--- src/rtl/sin_cos_pkg.sv ---
// Shared constants, state type and float packing helper for the sin_cos CORDIC unit.
// Angles are Q4.28, CORDIC vectors are Q2.30.
package sin_cos_pkg;

    localparam logic [31:0] PI      = 32'h3243_F6A9;
    localparam logic [31:0] HALF_PI = 32'h1921_FB54;
    localparam logic [31:0] TWO_PI  = 32'h6487_ED51;

    localparam logic signed [31:0] CORDIC_K = 32'sh26DD_3B6A;

    // atan(2^-i) in Q4.28
    localparam logic signed [31:0] ATAN_TAB [0:27] = '{
        32'sd210828714, 32'sd124459457, 32'sd65760959, 32'sd33381290,
        32'sd16755422,  32'sd8385879,   32'sd4193963,  32'sd2097109,
        32'sd1048571,   32'sd524287,    32'sd262144,   32'sd131072,
        32'sd65536,     32'sd32768,     32'sd16384,    32'sd8192,
        32'sd4096,      32'sd2048,      32'sd1024,     32'sd512,
        32'sd256,       32'sd128,       32'sd64,       32'sd32,
        32'sd16,        32'sd8,         32'sd4,        32'sd2
    };

    typedef enum logic [1:0] {IDLE, REDUCE, ROTATE, PACK} state_t;

    localparam logic [31:0] FP_NAN  = 32'h7FC0_0000;
    localparam logic [31:0] FP_ONE  = 32'h3F80_0000;
    localparam logic [31:0] FP_ZERO = 32'h0000_0000;

    // Q2.30 -> IEEE single, round-to-nearest-even; neg flips the result sign.
    function automatic logic [31:0] fix_to_float(input logic signed [31:0] v, input logic neg);
        logic [31:0] mag;
        logic [31:0] norm;
        logic        sgn;
        logic        rnd;
        logic        found;
        logic [4:0]  lz;
        logic [7:0]  expo;
        logic [24:0] mant;
        logic [31:0] res;
        mag   = v[31] ? $unsigned(-v) : $unsigned(v);
        sgn   = v[31] ^ neg;
        lz    = 5'd0;
        found = 1'b0;
        for (int b = 31; b >= 0; b--) begin
            if (!found && mag[b]) begin
                lz    = 5'(31 - b);
                found = 1'b1;
            end
        end
        norm = mag << lz;
        rnd  = norm[7] & ((|norm[6:0]) | norm[8]);
        mant = {1'b0, norm[31:8]} + {24'd0, rnd};
        expo = 8'd128 - {3'd0, lz};
        if (mant[24]) begin
            expo = expo + 8'd1;
            mant = mant >> 1;
        end
        if (mag < 32'd64)
            res = FP_ZERO;
        else if (mag >= 32'h3FFF_FFC0)
            res = {sgn, FP_ONE[30:0]};
        else
            res = {sgn, expo, mant[22:0]};
        return res;
    endfunction

endpackage

--- src/rtl/sin_cos_cordic.sv ---
// Iterative rotation-mode CORDIC: one micro-rotation per enabled cycle,
// x starts at the gain constant so no output scaling is needed.
module sin_cos_cordic
    import sin_cos_pkg::*;
#(
    parameter int ITERATIONS = 24
) (
    input  logic               clk,
    input  logic               n_rst,
    input  logic               load_i,
    input  logic               rot_en_i,
    input  logic signed [31:0] z0_i,
    output logic signed [31:0] x_o,
    output logic signed [31:0] y_o,
    output logic               last_o
);

    logic signed [31:0] x_q, y_q, z_q;
    logic signed [31:0] x_d, y_d, z_d;
    logic signed [31:0] x_sh, y_sh, atan_w;
    logic [4:0]         cnt_q, cnt_d;

    always_comb begin
        x_sh   = x_q >>> cnt_q;
        y_sh   = y_q >>> cnt_q;
        atan_w = ATAN_TAB[cnt_q];
        cnt_d  = cnt_q + 5'd1;
        if (z_q[31]) begin
            x_d = x_q + y_sh;
            y_d = y_q - x_sh;
            z_d = z_q + atan_w;
        end else begin
            x_d = x_q - y_sh;
            y_d = y_q + x_sh;
            z_d = z_q - atan_w;
        end
    end

    always_ff @(posedge clk) begin
        if (n_rst) begin
            x_q   <= '0;
            y_q   <= '0;
            z_q   <= '0;
            cnt_q <= '0;
        end else if (load_i) begin
            x_q   <= CORDIC_K;
            y_q   <= '0;
            z_q   <= z0_i;
            cnt_q <= '0;
        end else if (rot_en_i) begin
            x_q   <= x_d;
            y_q   <= y_d;
            z_q   <= z_d;
            cnt_q <= cnt_d;
        end
    end

    assign x_o    = x_q;
    assign y_o    = y_q;
    assign last_o = (cnt_q == 5'(ITERATIONS - 1));

endmodule

--- src/rtl/sin_cos.sv ---
// sin/cos of an IEEE single angle: convert, reduce to a quadrant, CORDIC, pack.
// Define SIN_COS_NEG_INPUT_EN to honour the input sign; otherwise |opx| is used.
module sin_cos
    import sin_cos_pkg::*;
#(
    parameter int ITERATIONS = 24
) (
    input  logic        clk,
    input  logic        n_rst,
    input  logic        sine_start,
    input  logic [31:0] opx,
    output logic        sine_done,
    output logic [31:0] sine_result,
    output logic [31:0] cosine_result
);

    state_t             state_q, state_d;
    logic [31:0]        angle_q;
    logic               zero_q, nan_q, done_q;
    logic [1:0]         quad_q, quad_c;
    logic [31:0]        sin_q, cos_q, sin_d, cos_d;
    logic [7:0]         exp_w;
    logic [31:0]        mant_ext, conv_c, a_c, r_c;
    logic signed [31:0] cx, cy;
    logic               last_c, accept, sin_flip;

    assign accept = (state_q == IDLE) && sine_start;

    // Magnitude to Q4.28; values >= 8 overflow here but are flagged NaN anyway.
    always_comb begin
        exp_w    = opx[30:23];
        mant_ext = {8'h00, 1'b1, opx[22:0]};
        if (exp_w >= 8'd122)
            conv_c = mant_ext << (exp_w - 8'd122);
        else
            conv_c = mant_ext >> (8'd122 - exp_w);
    end

    // Input is below 4*pi, so one 2*pi subtraction fully reduces it.
    always_comb begin
        a_c = (angle_q >= TWO_PI) ? angle_q - TWO_PI : angle_q;
        if (a_c >= PI + HALF_PI) begin
            quad_c = 2'd3;
            r_c    = a_c - (PI + HALF_PI);
        end else if (a_c >= PI) begin
            quad_c = 2'd2;
            r_c    = a_c - PI;
        end else if (a_c >= HALF_PI) begin
            quad_c = 2'd1;
            r_c    = a_c - HALF_PI;
        end else begin
            quad_c = 2'd0;
            r_c    = a_c;
        end
    end

    sin_cos_cordic #(.ITERATIONS(ITERATIONS)) u_cordic (
        .clk     (clk),
        .n_rst   (n_rst),
        .load_i  (state_q == REDUCE),
        .rot_en_i(state_q == ROTATE),
        .z0_i    ($signed(r_c)),
        .x_o     (cx),
        .y_o     (cy),
        .last_o  (last_c)
    );

`ifdef SIN_COS_NEG_INPUT_EN
    logic neg_q;
    always_ff @(posedge clk) begin
        if (n_rst)
            neg_q <= 1'b0;
        else if (accept)
            neg_q <= opx[31];
    end
    assign sin_flip = neg_q;
`else
    logic unused_sign;
    assign unused_sign = opx[31];
    assign sin_flip    = 1'b0;
`endif

    // Quadrant q rotates (cos r, sin r) by q*pi/2.
    always_comb begin
        sin_d = FP_ZERO;
        cos_d = FP_ZERO;
        case (quad_q)
            2'd0: begin sin_d = fix_to_float(cy, sin_flip);  cos_d = fix_to_float(cx, 1'b0); end
            2'd1: begin sin_d = fix_to_float(cx, sin_flip);  cos_d = fix_to_float(cy, 1'b1); end
            2'd2: begin sin_d = fix_to_float(cy, ~sin_flip); cos_d = fix_to_float(cx, 1'b1); end
            default: begin sin_d = fix_to_float(cx, ~sin_flip); cos_d = fix_to_float(cy, 1'b0); end
        endcase
        if (nan_q) begin
            sin_d = FP_NAN;
            cos_d = FP_NAN;
        end else if (zero_q) begin
            sin_d = FP_ZERO;
            cos_d = FP_ONE;
        end
    end

    always_comb begin
        state_d = state_q;
        case (state_q)
            IDLE:    if (sine_start) state_d = REDUCE;
            REDUCE:  state_d = ROTATE;
            ROTATE:  if (last_c) state_d = PACK;
            PACK:    state_d = IDLE;
            default: state_d = IDLE;
        endcase
    end

    always_ff @(posedge clk) begin
        if (n_rst) begin
            state_q <= IDLE;
            angle_q <= '0;
            zero_q  <= 1'b0;
            nan_q   <= 1'b0;
            quad_q  <= '0;
            done_q  <= 1'b0;
            sin_q   <= FP_ZERO;
            cos_q   <= FP_ZERO;
        end else begin
            state_q <= state_d;
            done_q  <= (state_q == PACK);
            if (accept) begin
                angle_q <= conv_c;
                zero_q  <= (exp_w == 8'd0);
                nan_q   <= (exp_w >= 8'd130);
            end
            if (state_q == REDUCE)
                quad_q <= quad_c;
            if (state_q == PACK) begin
                sin_q <= sin_d;
                cos_q <= cos_d;
            end
        end
    end

    assign sine_done     = done_q;
    assign sine_result   = sin_q;
    assign cosine_result = cos_q;

endmodule

--- config.mk ---
export PLATFORM = ihp-sg13g2
export DESIGN_NAME = sin_cos
export DESIGN_NICKNAME = d
export VERILOG_FILES = /design/src/rtl/sin_cos_pkg.sv /design/src/rtl/sin_cos_cordic.sv /design/src/rtl/sin_cos.sv
export SDC_FILE = /design/constraint.sdc
export NUM_CORES = 2
export LEC_CHECK = 0
export BUFFER_PORTS_ARGS = -buffer_cell sg13g2_buf_2
export CORE_MARGIN = 20
export CORE_UTILIZATION = 60
export CTS_BUF_LIST = sg13g2_buf_8
export DETAILED_ROUTE_END_ITERATION = 7
export GPL_TIMING_DRIVEN = 0
export PLACE_DENSITY = 0.77
export SYNTH_ARGS = -nofsm -noshare
export SYNTH_HDL_FRONTEND = slang
export SYNTH_HIERARCHICAL = 1
export SYNTH_SLANG_ARGS = --single-unit
--- constraint.sdc ---
create_clock -name clk -period 4.4 [get_ports clk]
set_input_delay 0.44 -clock clk [delete_from_list [all_inputs] [get_ports clk]]
set_output_delay 0.44 -clock clk [all_outputs]
set_load 0.05 [all_outputs]
==> metrics.cfg <==
[timing]
hold_viol = 0
setup_slack_ns = -0.271
clock_skew_ns = 0.0222
setup_violations = 16
fin_tns_setup_ns = -1.68
maxSlewViolCount = 0
fin_hold_ws_ns = 0.281
finalCriticalPeriod_ns = 4.67
fanout_violations = 0
tightest_slew_ns = 0.536
fmaxAchievable_mhz = 214
slew_headroom_pct = 78.6
post-route-period-util_pct = 106
rsz0062_at_grt = true

[floorplan]
io_pins = 100
dieArea_um2 = 147000
tapCellCount = 0
start_util_pct = 60.7
die_h_um = 384
chipWidth_um = 384
rows = 90
coreArea_um2 = 117000

[cts]
hold_buffers = 0
clkTransAtPathRegs_ns = 0.04
htreeDepth = 2
cts_buffers = 32
cts_tree = done
cts-root-buf = buf_8
clock_latency_ns = 0.31
cts_sinks = 201
cts_buffer_depth = 3

[power_and_ir_drop]
power_density_nw_per_um2 = 179
ir_drop_mv = 7.66
finalPower_uw = 15100
p_switching_uw = 6670
combPwrFrac_pct = 74.7
p_leak_uw = 2.57
p_int_uw = 8400
p_sw_share_pct = 44.2
p_seq_share_pct = 17.9
clkPwrFrac_pct = 7.4

[synthesis]
ys_warn_count = 4
synth_area_um2 = 70800
ys_ff_latch = 201
synthCells = 5897
postSynthAreaPerCell_um2 = 12.0
synth_cell_type_count = 44
synth.yosys.seq_area_share_pct = 13.9
ys.flop_type = dfrbpq_1

[min_path]
min_path_type = flop to flop

[placed_design]
dpl_cell_area_um2 = 76000
place.gp.congestion = 0.731
io_buffer_count = 86
dp_hpwl_um = 190000

[global_route]
antenna_found_initial = 0
grt_pass1_wl_um = 341000
grt_max_degree = 9
grt_overflow = 0
first_global_vias = 45700
track_usage_pct = 19.7

[detailed_routing]
wl_um = 243000
vias = 52400
postRouteAntennaNets = 0
dr.pass1.iters = 7
remaining_drc_errors = 0
wl_per_cell_um = 34.3
first_iter_violations = 6405
viasPerCell = 7.40

[critical_path]
cp-end-kind = flop
criticalPathCategory = flop to flop
path_max_fanout = 8
slowest_delay_ns = 0.25
critPathArrivalTime_ns = 4.86
worst_path_most_repeated_cell = buf_8
required_ns = 4.59
slowest_stage = nor4_2
startpoint_type = flop

[finish]
fin_area_um2 = 84200
layout_common_cells = buf_1 (1051), nor2_1 (578), nand2_1 (559)
area_delta_synth_final_pct = 18.9
final_common_cell = buf_1
diodes = 0
drive_above_1_share_pct = 13.8
num-nets-final = 7108

[outcome]
status = finished with violations
violations = negative setup slack

[flow_run]
max-cap-violations = 0

==> cell type report <==
cell class	instances	area [µm²]
clock inverters	6	41.7
multi-input cells	4672	52600
inverters	178	985
tie cells	202	1470
clock buffers	34	802
fillers	5800	32500
repair buffers	969	9840
flip-flops and latches	201	9880
plain buffers	817	8590
==> flip-flops by register name (all words and copies together) (netlist names), 2 cells and up <==
register and count:
u_cordic/y_o 32, state_q 2, sine_result 31, quad_q 2, u_cordic/z_q 32, u_cordic/x_o 32, u_cordic/cnt_q 5, angle_q 32
cosine_result 30
==> what timing repair did <==
item,4_1_cts,5_1_grt
setup buffers,194,299
setup endpoints to repair,136,102
pin swaps,114,236
endpoints found under the hold margin,0,0
resized for setup,403,344
==> routing by layer <==
metal / vias up / global-route usage, % / wire length (µm)
Metal2: 23500 / 44.4 / 95600
Metal4: 604 / 5.47 / 43000
Metal3: 5244 / 29.9 / 98500
Metal5: - / 0.960 / 6040
Metal1: 23000 / - / -
==> path summary, 6_finish.rpt <==
check                                       start                to  slack, ns  cells after the start
worst max register to register  u_cordic/cnt_q[2]  u_cordic/x_o[30]      -0.27                     32
worst min-delay path               sine_result[8]    sine_result[8]       0.28                      2
worst max-delay path            u_cordic/cnt_q[2]  u_cordic/x_o[30]      -0.27                     32
worst min register to register     sine_result[8]    sine_result[8]       0.28                      2
==> cells by family (layout without fill, tap and decap cells) <==
logic type             after synthesis  after routing  share of synthesized area (%)
AO/OA/AOI/OAI                     1382           1382                           20.0
XOR/XNOR                           400            400                           8.20
buffers and inverters             1021           2004                           12.9
flip-flops                         201            201                           13.9
multiplexers                       375            375                           13.4
other                                3            202                         0.0307
AND/OR/NAND/NOR                   2515           2515                           31.6
==> synth_stat cells (5+ instances only) <==
cell	n	area, µm²
or3_1	32	406
xor2_1	118	1710
and3_1	59	749
nand2b_1	126	1140
nor4_2	19	414
a21oi_2	6	87.1
nand4_1	106	1150
nor3_1	209	1900
a21o_1	119	1510
o21ai_1	490	4450
nand3_1	220	2000
nand2_1	567	4120
or2_1	103	934
or4_1	42	610
dfrbpq_1	201	9850
nor4_1	92	1000
nor2_1	602	4370
nor2b_1	59	535
nand3b_1	54	686
nand2_2	5	54.4
a221oi_1	167	2420
buf_4	92	1340
inv_1	175	953
xnor2_1	282	4090
and4_1	46	668
nor3_2	9	147
a22oi_1	134	1450
a21oi_1	466	4230
buf_16	12	544
buf_2	177	1610
buf_8	35	826
and2_1	155	1410
mux4_1	134	5110
mux2_1	239	4340
nor2_2	6	65.3
buf_1	527	3820
==> critical path, delay by kind of cell (launching register included) <==
| family | cells | cell delay, ns |
|---|---|---|
| AO/OA/AOI/OAI | 10 | 1.43 |
| AND/OR/NAND/NOR | 9 | 1.24 |
| buffers and inverters | 10 | 1.14 |
| multiplexers | 3 | 0.53 |
| flip-flops | 1 | 0.22 |
==> metrics by stage <==
| stage | cells | util [%] | setup slack [ns] |
|---|---|---|---|
| finish | 7079 | 72.1 | -0.271 |
| global route | 7079 | 72.1 | -0.424 |
| CTS | 6824 | 68.6 | 0.000189 |
| detailed placement | 6593 | 65.1 | -2.73 |
| global placement | 6182 | 62.6 | -0.587 |
| floorplan | 6096 | - | 0.616 |
==> power groups by stage <==
stage | clock network (µW) | registers (µW) | logic (µW)
after global placement | 0 | 2720 | 8870
final | 1110 | 2700 | 11300
after floorplan | 0 | 2710 | 6970
after CTS | 1120 | 2690 | 9930
after global routing | 1190 | 2700 | 11900
after detailed placement | 0 | 2720 | 9350
Note: power is estimated with default switching activity, not from simulation.
